$ cat config.mk
export PLATFORM = ihp-sg13g2
export DESIGN_NAME = setpoint_ramp_sequencer
export DESIGN_NICKNAME = d
export VERILOG_FILES = /design/src/rtl/setpoint_ramp_pkg.sv /design/src/rtl/setpoint_segment_ram.sv /design/src/rtl/setpoint_ramp_sequencer.sv
export SDC_FILE = /design/constraint.sdc
export NUM_CORES = 1
export LEC_CHECK = 0
export BUFFER_PORTS_ARGS = -buffer_cell sg13g2_buf_2
export CAP_MARGIN = 20
export CORE_UTILIZATION = 45
export DETAILED_ROUTE_END_ITERATION = 8
export PLACE_DENSITY_LB_ADDON = 0.08
export SLEW_MARGIN = 25
export SYNTH_ARGS = -nofsm -noshare
export SYNTH_HDL_FRONTEND = slang
export SYNTH_SLANG_ARGS = --single-unit
$ cat constraint.sdc
create_clock -name clock -period 5.65 [get_ports clock]
set_clock_uncertainty 0.2 [all_clocks]
set_input_delay 0.2825 -clock clock [delete_from_list [all_inputs] [get_ports clock]]
set_output_delay 0.2825 -clock clock [all_outputs]
set_load 0.03 [all_outputs]
$ cat src/rtl/setpoint_ramp_pkg.sv
// Shared types and constants for the setpoint ramp sequencer.
//   - state_t   : playback FSM states
//   - segment_t : one ramp segment {target, step, dwell}, 44 bits
//   - accumulator is signed Q12.12; the setpoint is its integer part
package setpoint_ramp_pkg;

   localparam int SETPOINT_W   = 12;
   localparam int STEP_W       = 16;
   localparam int FRAC_BITS    = 12;
   localparam int SEG_DWELL_W  = 16;
   localparam int ACC_W        = SETPOINT_W + FRAC_BITS;
   localparam int ACC_XW       = ACC_W + 1;

   localparam int SETPOINT_MAX = 2047;
   localparam int SETPOINT_MIN = -2048;

   typedef enum logic [2:0] {
      IDLE  = 3'd0,
      LOAD  = 3'd1,
      RAMP  = 3'd2,
      DWELL = 3'd3,
      DONE  = 3'd4
   } state_t;

   typedef struct packed {
      logic signed [SETPOINT_W-1:0] target;
      logic        [STEP_W-1:0]     step;
      logic        [SEG_DWELL_W-1:0] dwell;
   } segment_t;

   localparam logic signed [ACC_W:0] ACC_HI =
      ACC_XW'((SETPOINT_MAX * (2 ** FRAC_BITS)) + (2 ** FRAC_BITS) - 1);
   localparam logic signed [ACC_W:0] ACC_LO =
      ACC_XW'(SETPOINT_MIN * (2 ** FRAC_BITS));

   function automatic logic signed [ACC_W-1:0] target_to_acc(
      input logic signed [SETPOINT_W-1:0] t);
      return {t, {FRAC_BITS{1'b0}}};
   endfunction

   // Bounds a one-bit-wider intermediate back into the Q12.12 range.
   function automatic logic signed [ACC_W-1:0] sat_acc(
      input logic signed [ACC_W:0] v);
      if (v > ACC_HI) begin
         return ACC_HI[ACC_W-1:0];
      end else if (v < ACC_LO) begin
         return ACC_LO[ACC_W-1:0];
      end else begin
         return v[ACC_W-1:0];
      end
   endfunction

endpackage

$ cat src/rtl/setpoint_segment_ram.sv
// Segment table storage: NUM_SEG x segment_t, one write port, registered read.
// Contents are deliberately not reset.
//   clock      : system clock
//   i_wr_en    : write strobe
//   i_wr_addr  : write address
//   i_wr_data  : segment to store
//   i_rd_addr  : read address (sampled every cycle)
//   o_rd_data  : segment at i_rd_addr, one cycle later
module setpoint_segment_ram
   import setpoint_ramp_pkg::*;
#(
   parameter int NUM_SEG = 8,
   parameter int SEG_AW  = 3
) (
   input  logic              clock,
   input  logic              i_wr_en,
   input  logic [SEG_AW-1:0] i_wr_addr,
   input  segment_t          i_wr_data,
   input  logic [SEG_AW-1:0] i_rd_addr,
   output segment_t          o_rd_data
);

   segment_t r_mem [NUM_SEG];

   always_ff @(posedge clock) begin
      if (i_wr_en) begin
         r_mem[i_wr_addr] <= i_wr_data;
      end
      o_rd_data <= r_mem[i_rd_addr];
   end

endmodule

$ cat src/rtl/setpoint_ramp_sequencer.sv
// Setpoint ramp sequencer: plays back a table of {target, slew, dwell}
// segments and drives the 12-bit signed setpoint of the PID loop.
//
// Ports:
//   clock, reset          : system clock, async active-high reset
//   startIn / abortIn     : start playback at segment 0 / stop and hold
//   numSegmentsIn         : segments to play (0 -> 1), sampled at start
//   wrEnIn, wrAddrIn,
//   wrTargetIn, wrStepIn,
//   wrDwellIn             : table write port (accepted in IDLE/DONE only)
//   setpointOut           : integer part of the Q12.12 accumulator
//   busyOut, doneOut      : playback active / end-of-table pulse
//   segIndexOut           : segment currently executing
//   rampingOut            : high in RAMP
//   wrRejectOut           : pulse the cycle after a dropped write
//
// Build option: define SETPOINT_RAMP_LOOP_EN to wrap from the last segment
// back to segment 0 forever (doneOut pulses at each wrap).
//
// state | meaning
// IDLE  | waiting for startIn, setpoint held
// LOAD  | table read of segIndex in flight
// RAMP  | accumulator slewing toward target
// DWELL | holding target for dwell+1 cycles
// DONE  | last segment finished, doneOut high for this cycle
module setpoint_ramp_sequencer
   import setpoint_ramp_pkg::*;
#(
   parameter int NUM_SEG = 8,
   parameter int SEG_AW  = 3,
   parameter int DWELL_W = SEG_DWELL_W
) (
   input  logic                         clock,
   input  logic                         reset,
   input  logic                         startIn,
   input  logic                         abortIn,
   input  logic [SEG_AW:0]              numSegmentsIn,
   input  logic                         wrEnIn,
   input  logic [SEG_AW-1:0]            wrAddrIn,
   input  logic signed [SETPOINT_W-1:0] wrTargetIn,
   input  logic [STEP_W-1:0]            wrStepIn,
   input  logic [DWELL_W-1:0]           wrDwellIn,
   output logic signed [SETPOINT_W-1:0] setpointOut,
   output logic                         busyOut,
   output logic                         doneOut,
   output logic [SEG_AW-1:0]            segIndexOut,
   output logic                         rampingOut,
   output logic                         wrRejectOut
);

   localparam int CNT_W = SEG_AW + 1;

   state_t                  r_state;
   state_t                  w_next_state;
   logic signed [ACC_W-1:0] r_acc;
   logic [DWELL_W-1:0]      r_cnt;
   logic [SEG_AW-1:0]       r_seg_index;
   logic [SEG_AW:0]         r_num_seg;
   logic                    r_done;
   logic                    r_wr_reject;

   segment_t                w_wr_seg;
   segment_t                w_seg;
   logic                    w_wr_ok;
   logic                    w_wr_en;
   logic signed [ACC_W-1:0] w_tgt_acc;
   logic signed [ACC_W:0]   w_acc_ext;
   logic signed [ACC_W:0]   w_tgt_ext;
   logic signed [ACC_W:0]   w_step_ext;
   logic signed [ACC_W:0]   w_next_acc;
   logic                    w_up;
   logic                    w_reach;
   logic                    w_dwell_end;
   logic                    w_last;
   logic [SEG_AW:0]         w_seg_inc;
   logic [SEG_AW:0]         w_num_req;

   // Table writes only while no segment can be mid-read.
   assign w_wr_ok = (r_state == IDLE) || (r_state == DONE);
   assign w_wr_en = wrEnIn && w_wr_ok;

   always_comb begin
      w_wr_seg        = '0;
      w_wr_seg.target = wrTargetIn;
      w_wr_seg.step   = wrStepIn;
      w_wr_seg.dwell  = wrDwellIn;
   end

   // Read address is the live segment index; the registered output is
   // valid from the cycle after LOAD and stays put while the index is stable.
   setpoint_segment_ram #(
      .NUM_SEG (NUM_SEG),
      .SEG_AW  (SEG_AW)
   ) u_ram (
      .clock     (clock),
      .i_wr_en   (w_wr_en),
      .i_wr_addr (wrAddrIn),
      .i_wr_data (w_wr_seg),
      .i_rd_addr (r_seg_index),
      .o_rd_data (w_seg)
   );

   // One guard bit so acc +/- step cannot wrap before the reach test.
   assign w_tgt_acc  = target_to_acc(w_seg.target);
   assign w_acc_ext  = {r_acc[ACC_W-1], r_acc};
   assign w_tgt_ext  = {w_tgt_acc[ACC_W-1], w_tgt_acc};
   assign w_step_ext = {{(ACC_XW - STEP_W){1'b0}}, w_seg.step};
   assign w_up       = w_tgt_ext > w_acc_ext;
   assign w_next_acc = w_up ? (w_acc_ext + w_step_ext) : (w_acc_ext - w_step_ext);
   assign w_reach    = (w_seg.step == '0) || (w_acc_ext == w_tgt_ext) ||
                       (w_up ? (w_next_acc >= w_tgt_ext) : (w_next_acc <= w_tgt_ext));

   assign w_dwell_end = (r_cnt == '0);
   assign w_seg_inc   = {1'b0, r_seg_index} + CNT_W'(1);
   assign w_last      = (w_seg_inc >= r_num_seg);

   always_comb begin
      w_num_req = numSegmentsIn;
      if (numSegmentsIn == '0) begin
         w_num_req = CNT_W'(1);
      end else if (numSegmentsIn > CNT_W'(NUM_SEG)) begin
         w_num_req = CNT_W'(NUM_SEG);
      end
   end

   always_ff @(posedge clock or posedge reset) begin
      if (reset) begin
         r_state <= IDLE;
      end else begin
         r_state <= w_next_state;
      end
   end

   always_comb begin
      w_next_state = r_state;
      case (r_state)
         IDLE: begin
            if (startIn) begin
               w_next_state = LOAD;
            end
         end
         LOAD: begin
            w_next_state = abortIn ? IDLE : RAMP;
         end
         RAMP: begin
            if (abortIn) begin
               w_next_state = IDLE;
            end else if (w_reach) begin
               w_next_state = DWELL;
            end
         end
         DWELL: begin
            if (abortIn) begin
               w_next_state = IDLE;
            end else if (w_dwell_end) begin
               if (!w_last) begin
                  w_next_state = LOAD;
               end else begin
`ifdef SETPOINT_RAMP_LOOP_EN
                  w_next_state = LOAD;
`else
                  w_next_state = DONE;
`endif
               end
            end
         end
         DONE: begin
            w_next_state = IDLE;
         end
         default: begin
            w_next_state = IDLE;
         end
      endcase
   end

   always_ff @(posedge clock or posedge reset) begin
      if (reset) begin
         r_acc       <= '0;
         r_cnt       <= '0;
         r_seg_index <= '0;
         r_num_seg   <= CNT_W'(1);
         r_done      <= 1'b0;
         r_wr_reject <= 1'b0;
      end else begin
         r_wr_reject <= wrEnIn && !w_wr_ok;
         // Registered so it lines up with DONE, or with the wrap LOAD in loop mode.
         r_done      <= (r_state == DWELL) && !abortIn && w_dwell_end && w_last;
         case (r_state)
            IDLE: begin
               if (startIn) begin
                  r_seg_index <= '0;
                  r_num_seg   <= w_num_req;
               end
            end
            RAMP: begin
               if (!abortIn) begin
                  if (w_reach) begin
                     r_acc <= w_tgt_acc;
                     r_cnt <= w_seg.dwell;
                  end else begin
                     r_acc <= sat_acc(w_next_acc);
                  end
               end
            end
            DWELL: begin
               if (!abortIn) begin
                  if (w_dwell_end) begin
                     r_seg_index <= w_last ? '0 : w_seg_inc[SEG_AW-1:0];
                  end else begin
                     r_cnt <= r_cnt - DWELL_W'(1);
                  end
               end
            end
            default: begin
            end
         endcase
      end
   end

   always_comb begin
      setpointOut = r_acc[ACC_W-1:FRAC_BITS];
      busyOut     = 1'b0;
      rampingOut  = 1'b0;
      doneOut     = r_done;
      segIndexOut = r_seg_index;
      wrRejectOut = r_wr_reject;
      case (r_state)
         LOAD:    busyOut = 1'b1;
         RAMP: begin
            busyOut    = 1'b1;
            rampingOut = 1'b1;
         end
         DWELL:   busyOut = 1'b1;
         default: busyOut = 1'b0;
      endcase
   end

endmodule

==> impl_metrics.tcl, run 1 <==
set metrics [dict create \
    status "complete, no violations" \
    ys_seq_elements 448 \
    hold_viol 0 \
    hold_start "wrDwellIn[15]" \
    final-setup-viol-count 0 \
    diodes 0 \
    taps 0 \
    grt_max_degree 9 \
    design_area_sq_mm 0.0501 \
    cp-end-kind "flop" \
    post-route-period-util 0.913 \
    dieWidth_um 349 \
    nets 2668 \
    fin_crit_ps 5160 \
    io_pins 75 \
    wl_metal3_um 37400 \
    initialDrtViolationCount 860 \
    cts_max_level 3 \
    r2r-end "r_cnt[0]" \
    holdPathStages 2 \
    track_usage 0.0867 \
    ir_drop_mv 5.62 \
    grtUsagemetal4 0.00104 \
    crit_top_cell "buf_1" \
    hp-class "input port to flop" \
    grt.metal2_usage 0.206 \
    via_count 16600 \
    rows 82 \
    fin_util 0.517 \
    place_worst_setup_slack_ps 244 \
    cts_buffers 65 \
    wirelength_um 81800 \
    cp_max_fo 8 \
    r2r_cells 28 \
    p_leak_nw 3250 \
    antenna_found_initial 0 \
    power_frac_seq 0.471 \
    clockPowerShare 0.173 \
    ant_nets 0 \
    top_usage_layer "Metal2" \
    ctsResizeCount 0 \
    core-area_sq_mm 0.0970 \
    fanout_violations 0 \
    clock-sinks 448 \
    synthCells 2133 \
    max_freq_mhz 194 \
    arrival_ps 5140 \
    p_per_area_mw_per_mm2 298 \
    post_dp_cell_area_sq_mm 0.0465 \
    pwr-share-comb 0.356 \
    clk_latency_ps 300 \
    ys_types 37 \
    p_sw_mw 4.24 \
    cts-root-buf "buf_16" \
    required_ps 5630 \
    place.gp.congestion 0.463 \
    layout-drive-gt1-share 0.0605 \
    wl_metal4_um 2040 \
    ys.flop_type "dfrbpq_1" \
    grt_pass1_wl_um 125000 \
    hpwl_um 61800 \
    worstHoldEndpoint "u_ram.r_mem[6][15]" \
    crit_slowest_cell "a21oi_1" \
    grt_pass1_vias 17700 \
    p_sw_frac 0.284 \
    fp.dieArea_sq_mm 0.121 \
    drc_errors 0 \
    fin_tns_setup_ps 0 \
    whs_ps 39.7 \
    slew_viol_final 0 \
    area_growth_pct 13.4 \
    fin_ws_ps 493 \
    slowest_delay_ps 400 \
    seq_area_frac_synth 0.496 \
    metal3_usage 0.145 \
    slew_headroom 0.807 \
    cap_viol_max_count 0 \
    tritoncts "built" \
    syn-cell-area_sq_mm 0.0442 \
    clock_path_buffers 3 \
    wl_per_cell_um 31.3 \
    firstDrtPassIters 5 \
    layout_common_cells "448 x dfrbpq_1, 430 x mux2_1, 396 x tiehi" \
    io_buffers 74 \
    via_per_inst 6.37 \
    start_kind "flop" \
    final_common_cell "dfrbpq_1" \
    rr_startpoint "r_acc[21]" \
    clkTransAtPathRegs_ps 30 \
    grt_overflow 0 \
    internal-power_mw 10.7 \
    synth_area_per_cell_sq_um 20.7 \
    initial_core_util 0.456 \
    timing.reg2reg.setup_slack_ps 490 \
    wl_metal2_um 42300 \
    die_y_um 349 \
    ys_warn_count 1 \
    max_slew.worst_pin.slew_ps 483 \
    critPathKind "flop to flop" \
    rsz0062_at_grt "false" \
]
[cells by family after synthesis]
logic type      synth area share
compound gates            0.0642
xor+xnor                  0.0184
buf+inv                   0.0653
flops                      0.496
mux                        0.252
other cells             0.000164
simple gates               0.104
[through the flow]
stage          std cells  total power [mW]
6_report            2610              15.0
4_1_cts             2605              15.0
3_3_place_gp        2498              12.2
3_5_place_dp        2498              12.3
2_1_floorplan       2528              11.5
5_1_grt             2610              15.7
[cell usage after synthesis (40+ instances only)]
cell type  instances  area [sq um]
nand2_1          101           733
nor2_1            70           508
xnor2_1           40           581
buf_1            212          1540
mux4_1            88          3350
inv_1             57           310
mux2_1           430          7800
a21oi_1           79           717
dfrbpq_1         448         21900
nand2b_1          44           399
o21ai_1          103           934
nand3_1           67           608
[power by group through the flow]
stage               Clock, mW  Sequential [mW]  Combinational [mW]
finish                   2.59             7.05                5.32
global route             2.74             7.19                5.82
CTS                      2.62             7.07                5.26
detailed placement          0             7.11                5.21
global placement            0             7.06                5.18
floorplan                   0             6.77                4.74
[area by class of cell]
type	instances	area [sq um]
tie cells	396	2870
clock buffers	65	2950
multi-input cells	1348	19400
fillers	5244	46900
repair buffers	296	2670
flip-flops and latches	448	21900
inverters	57	310
[worst max-delay path, delay by kind of cell (launching register included)]
family	cells	cell delay, ps
buf+inv	9	1360
compound gates	10	1590
mux	1	280
flops	1	240
xor+xnor	2	300
simple gates	6	1030
[state kept, by name (all words and copies together), names as in the netlist]
name,cells
doneOut,1
r_acc,24
r_cnt,16
r_num_seg,4
r_state,3
segIndexOut,3
u_ram.o_rd_data,44
u_ram.r_mem,352
wrRejectOut,1
[worst max path at each step]
stage	slack, ps	depth (start not counted)	end	start
after CTS	250	24	r_acc[17]	r_acc[21]
after detailed placement	240	24	r_acc[17]	r_acc[21]
after floorplan	1760	30	r_acc[15]	r_acc[19]
final	490	28	r_cnt[0]	r_acc[21]
after global placement	380	24	r_acc[19]	r_acc[21]
after global routing	120	28	r_cnt[0]	r_acc[21]
[per-layer routing]
layer | up-vias | share of wire
Metal1 | 8566 | -
Metal2 | 7741 | 0.52
Metal3 | 316 | 0.46
Metal4 | 4 | 0.025
Metal5 | - | 0.00029
[what timing repair did]
item,4_1_cts,5_1_grt
endpoints found under the hold margin,154,0
setup endpoints to repair,0,29
hold buffers,42,0
setup buffers,0,5
Power figures use the tool's default switching activity.
==> inputs of run 2 (changes only) <==
- clock period: 5.65 -> 5.7 ns (I/O delays scaled with it)
==> run 2 against run 1 <==
Net effect: via count shrank 0.41%; count of clock-buffer cells in the layout did not move; sequential power shrank 1%; sequential share of layout area about the same; global-route usage grew 0.073 points; clock power hardly changed; routed wire length increased by 1.1%; worst hold slack better by 7.5 ps; non-clock buffer count up 2; register-to-register slack improved by 40 ps; utilization barely moved; critical endpoint is now r_cnt[7]; largest power group unchanged; highest routed layer is now Metal4.
==> impl_metrics.tcl, run 2 (synthesis gave the netlist of run 1 again) <==
set metrics [dict create \
    status "complete, no violations" \
    taps 0 \
    initialDrtViolationCount 745 \
    cts_max_level 3 \
    die_y_um 349 \
    diodes 0 \
    clock_path_buffers 3 \
    ir_drop_mv 4.82 \
    reg_top3 "u_ram.r_mem x352, u_ram.o_rd_data x44, r_acc x24" \
    slowest_delay_ps 360 \
    layout_common_cells "448 x dfrbpq_1, 430 x mux2_1, 396 x tiehi" \
    slew_headroom 0.766 \
    firstDrtPassIters 5 \
    cts_buffers 65 \
    via_count 16600 \
    io_buffers 74 \
    hp-class "input port to flop" \
    rr_startpoint "r_acc[22]" \
    clk_latency_ps 290 \
    clkTransAtPathRegs_ps 30 \
    io_pins 75 \
    final-setup-viol-count 0 \
    cap_viol_max_count 0 \
    core-area_sq_mm 0.0970 \
    critPathKind "flop to flop" \
    arrival_ps 5130 \
    rows 82 \
    final_common_cell "dfrbpq_1" \
    clock-sinks 448 \
    max_slew.worst_pin.slew_ps 586 \
    hold_viol 0 \
    via_per_inst 6.34 \
    design_area_sq_mm 0.0501 \
    grt_pass1_wl_um 126000 \
    wl_per_cell_um 31.7 \
    slew_viol_final 0 \
    post_dp_cell_area_sq_mm 0.0465 \
    initial_core_util 0.456 \
    rsz0062_at_grt "false" \
    crit_top_cell "o21ai_1" \
    start_kind "flop" \
    place.gp.congestion 0.470 \
    cp_top_family "compound AO/OA/AOI/OAI gates" \
    drc_errors 0 \
    wl_metal2_um 42200 \
    top_register "u_ram.r_mem" \
    crit_slowest_cell "a22oi_1" \
    nets 2670 \
    layout-drive-gt1-share 0.0601 \
    fanout_violations 0 \
    max_freq_mhz 194 \
    post-route-period-util 0.907 \
    cp_max_fo 8 \
    fin_tns_setup_ps 0 \
    required_ps 5660 \
    critPathLaunch "r_acc[22]" \
    dieWidth_um 349 \
    finalPower_mw 14.8 \
    wirelength_um 82700 \
    cp-end-kind "flop" \
    largest_reg_flops 352 \
    ant_nets 0 \
    p_per_area_mw_per_mm2 296 \
    p_leak_nw 3250 \
    cts-root-buf "buf_16" \
    tritoncts "built" \
    track_usage 0.0874 \
    area_growth_pct 13.3 \
    grt_pass1_vias 17400 \
    antenna_found_initial 0 \
    crit_buf_inv 7 \
    fp.dieArea_sq_mm 0.121 \
    fin_crit_ps 5170 \
    grt_max_degree 9 \
    wl_metal4_um 1880 \
    grt_overflow 0 \
    hold_start "wrDwellIn[15]" \
    wl_metal3_um 38600 \
    hpwl_um 61700 \
]
==> run 2: final cells by class <==
type,count,area [sq um]
inverter,57,310
sequential,448,21900
clock buffer,65,2950
timing repair buffer,298,2660
fill,5251,46900
multi-input combinational,1348,19400
tie,396,2870
==> run 2: per-layer routing <==
metal   global-route usage  share of wire  vias to the layer above
Metal5                   0              0                        -
Metal4             0.00101          0.023                        0
Metal3               0.149           0.47                      287
Metal2               0.205           0.51                     7674
Metal1                   -              -                     8597
==> run 2: power breakdown <==
| part | switching [mW] | total [mW] | internal, mW |
|---|---|---|---|
| combinational | 2.69 | 5.28 | 2.59 |
| clock | 0.909 | 2.57 | 1.66 |
| sequential | 0.614 | 6.98 | 6.37 |
| total | 4.21 | 14.8 | 10.6 |
==> run 2: per-stage QoR <==
stage	hold WS, ps	setup slack, ps	std cells	util
2_1_floorplan	70.1	1810	2528	-
3_3_place_gp	85.3	272	2506	0.480
3_5_place_dp	97.5	174	2506	0.480
4_1_cts	2.57	140	2603	0.515
5_1_grt	16.1	55.9	2612	0.517
6_report	47.3	532	2612	0.517
==> run 2: final timing paths <==
kind,cells past startpoint,to,slack (ps)
worst max-delay path,27,r_cnt[7],530
worst min-delay path,2,u_ram.r_mem[3][15],50
worst max register to register,27,r_cnt[7],530
worst min register to register,2,r_cnt[10],100
max in group asynchronous,7,r_acc[12],3820
min in group asynchronous,3,doneOut,400
==> run 2: timing repair <==
action | 4_1_cts | 5_1_grt
endpoints found under the hold margin | 132 | 29
setup buffers | 0 | 2
endpoints found under the setup margin | 0 | 41
resized for setup | 0 | 1
hold buffers | 32 | 7
==> inputs of run 3 (changes only) <==
- ABC_AREA: not set -> 1
- GPL_TIMING_DRIVEN: not set -> 0
- SYNTH_HIERARCHICAL: not set -> 1
==> run 3 against run 2 <==
Net effect: register-to-register slack better by 390 ps; first-iteration DRC count grew 49%; via count increased by 29%; clock power is essentially flat; sequential cell count unchanged; highest routed layer is now Metal5.
==> impl_metrics.tcl, run 3 <==
set metrics [dict create \
    fin_cells 3866 \
    initial_core_util 0.453 \
    synthCells 3161 \
    syn-cell-area_sq_mm 0.0448 \
    grt_max_degree 9 \
    cp-end-kind "flop" \
    final-setup-viol-count 0 \
    crit_cells 50 \
    n_fill_cell 5794 \
    r2r-end "r_cnt[1]" \
    crit_top_cell "nand2_2" \
    power_frac_seq 0.464 \
    rr_startpoint "r_acc[2]" \
    arrival_ps 4750 \
    status "complete, no violations" \
    p_per_area_mw_per_mm2 271 \
    io_pins 75 \
    synth_comb_area_leader "simple AND/OR/NAND/NOR gates" \
    taps 0 \
    fin_crit_ps 4780 \
    seq_area_frac_synth 0.490 \
    finalPower_mw 14.3 \
    yosysTopAreaCell "dfrbpq_1" \
    cts_setup_buffers 0 \
    nets 3924 \
    synthXorXnorAreaFrac 0.0136 \
    max_slew.worst_pin.slew_ps 649 \
    start_kind "flop" \
    crit_buf_inv 5 \
    final_common_cell "nand2_1" \
    synth_most_common_cell "nand2_1" \
    ys_warn_count 4 \
    synth_mux_area_frac 0 \
    track_usage 0.109 \
    clkTransAtPathRegs_ps 20 \
    cts-root-buf "buf_16" \
    clk_latency_ps 300 \
    netlist_top_cells_count "966 x nand2_1, 448 x dfrbpq_1, 378 x inv_1" \
    dieWidth_um 351 \
    cp_max_fo 8 \
    internal-power_mw 9.76 \
    r2r_cells 50 \
    top_register "u_ram/r_mem" \
    slew_headroom 0.741 \
    largest_reg_flops 352 \
    grt_overflow 0 \
    cts_buffers 65 \
    design_area_sq_mm 0.0526 \
    wl_per_cell_um 26.8 \
    core-area_sq_mm 0.0989 \
    hp-class "flop to flop" \
    tritoncts "built" \
    place_worst_setup_slack_ps 900 \
    initialDrtViolationCount 1113 \
    critPathLaunch "r_acc[2]" \
    wl_metal4_um 3260 \
    synthSimpleGateAreaFrac 0.282 \
    cp_top_family "simple AND/OR/NAND/NOR gates" \
    synth_top_area_share 0.490 \
    area_growth_pct 17.4 \
    cap_viol_max_count 0 \
    via_count 21300 \
    timing.reg2reg.setup_slack_ps 920 \
    slew_viol_final 0 \
    ys_types 37 \
    clock-sinks 448 \
    required_ps 5670 \
    rsz0062_at_grt "false" \
    wl_metal2_um 53200 \
    synth_area_per_cell_sq_um 14.2 \
    p_sw_mw 4.49 \
    diodes 0 \
    ys_seq_elements 448 \
    wl_metal3_um 47200 \
    antenna_found_initial 0 \
    via_per_inst 5.52 \
    post-route-period-util 0.838 \
    pwr-share-comb 0.354 \
    synth_compound_area_frac 0.102 \
    reg_top3 "u_ram/r_mem x352, u_ram/o_rd_data x44, r_acc x24" \
    max_freq_mhz 209 \
    post_dp_cell_area_sq_mm 0.0495 \
    fin_tns_setup_ps 0 \
    hold_viol 0 \
    hpwl_um 81400 \
    crit_slowest_cell "nand3_1" \
    p_leak_nw 3160 \
    clock_path_buffers 3 \
    die_y_um 351 \
    fin_util 0.532 \
    layout_common_cells "966 x nand2_1, 448 x dfrbpq_1, 396 x tiehi" \
    synthTopCellsByArea "dfrbpq_1 49%, nand2_1 16%, o21ai_1 7.0%" \
    whs_ps 82.0 \
    ir_drop_mv 15.2 \
    place.gp.congestion 0.456 \
    cts_max_level 3 \
    fp.dieArea_sq_mm 0.123 \
    placed_cells 3792 \
    grt_pass1_vias 21100 \
    critPathKind "flop to flop" \
    fanout_violations 0 \
    fin_ws_ps 923 \
    critPathCapture "r_cnt[1]" \
    io_buffers 74 \
    drc_errors 0 \
    p_sw_frac 0.315 \
    rows 83 \
    firstDrtPassIters 5 \
    grt_pass1_wl_um 153000 \
    ant_nets 0 \
    wirelength_um 104000 \
    clockPowerShare 0.182 \
    slowest_delay_ps 270 \
    ys.flop_type "dfrbpq_1" \
    layout-drive-gt1-share 0.102 \
]
==> run 3: worst min path at each step <==
stage,from,endpoint,slack (ps),cells after the start
2_1_floorplan,u_ram/r_mem[0][0],u_ram/r_mem[0][0],60,2
3_3_place_gp,u_ram/r_mem[0][43],u_ram/r_mem[0][43],80,2
3_5_place_dp,u_ram/r_mem[0][8],u_ram/r_mem[0][8],80,2
4_1_cts,startIn,r_num_seg[1],30,4
5_1_grt,startIn,r_num_seg[2],60,4
6_report,r_cnt[4],r_cnt[4],80,2
==> run 3: worst reg2reg max path, delay by kind of cell, from the launching register on <==
kind,cells,stage delay (ps)
simple gates,41,2890
xor+xnor,1,130
compound gates,3,470
flops,1,210
buf+inv,5,770
==> run 3: area by class of cell <==
type	count	area, sq um	area share
Tie cell	396	2870	0.0546
Sequential cell	448	21900	0.417
Inverter	392	2180	0.0415
Timing Repair Buffer	245	1990	0.0379
Buffer	176	2830	0.0538
Multi-Input combinational cell	2144	17900	0.339
Clock buffer	65	2950	0.0560
==> run 3: power groups by stage <==
stage | combinational, mW | sequential (mW) | clock (mW)
after floorplan | 3.76 | 6.49 | 0
after global placement | 4.74 | 6.62 | 0
after detailed placement | 4.99 | 6.65 | 0
after CTS | 5.02 | 6.62 | 2.61
after global routing | 5.68 | 6.71 | 2.73
final | 5.05 | 6.62 | 2.59
==> run 3: logic make-up after synthesis <==
logic type,after synthesis
AND/OR/NAND/NOR,1601
buffers and inverters,568
AO/OA/AOI/OAI,501
flip-flops,448
XOR/XNOR,42
other,1
==> run 3: metal layers <==
metal   global-route usage  vias up  share of wire
Metal5                   0        -       0.000048
Metal4             0.00123        2          0.031
Metal3               0.180      421           0.46
Metal2               0.261     9729           0.51
Metal1                   -    11200              -
==> run 3: timing repair <==
| item | in CTS | in global routing |
|---|---|---|
| hold buffers | 9 | 0 |
| endpoints found under the hold margin | 7 | 0 |
| gates resized for setup | 0 | 0 |
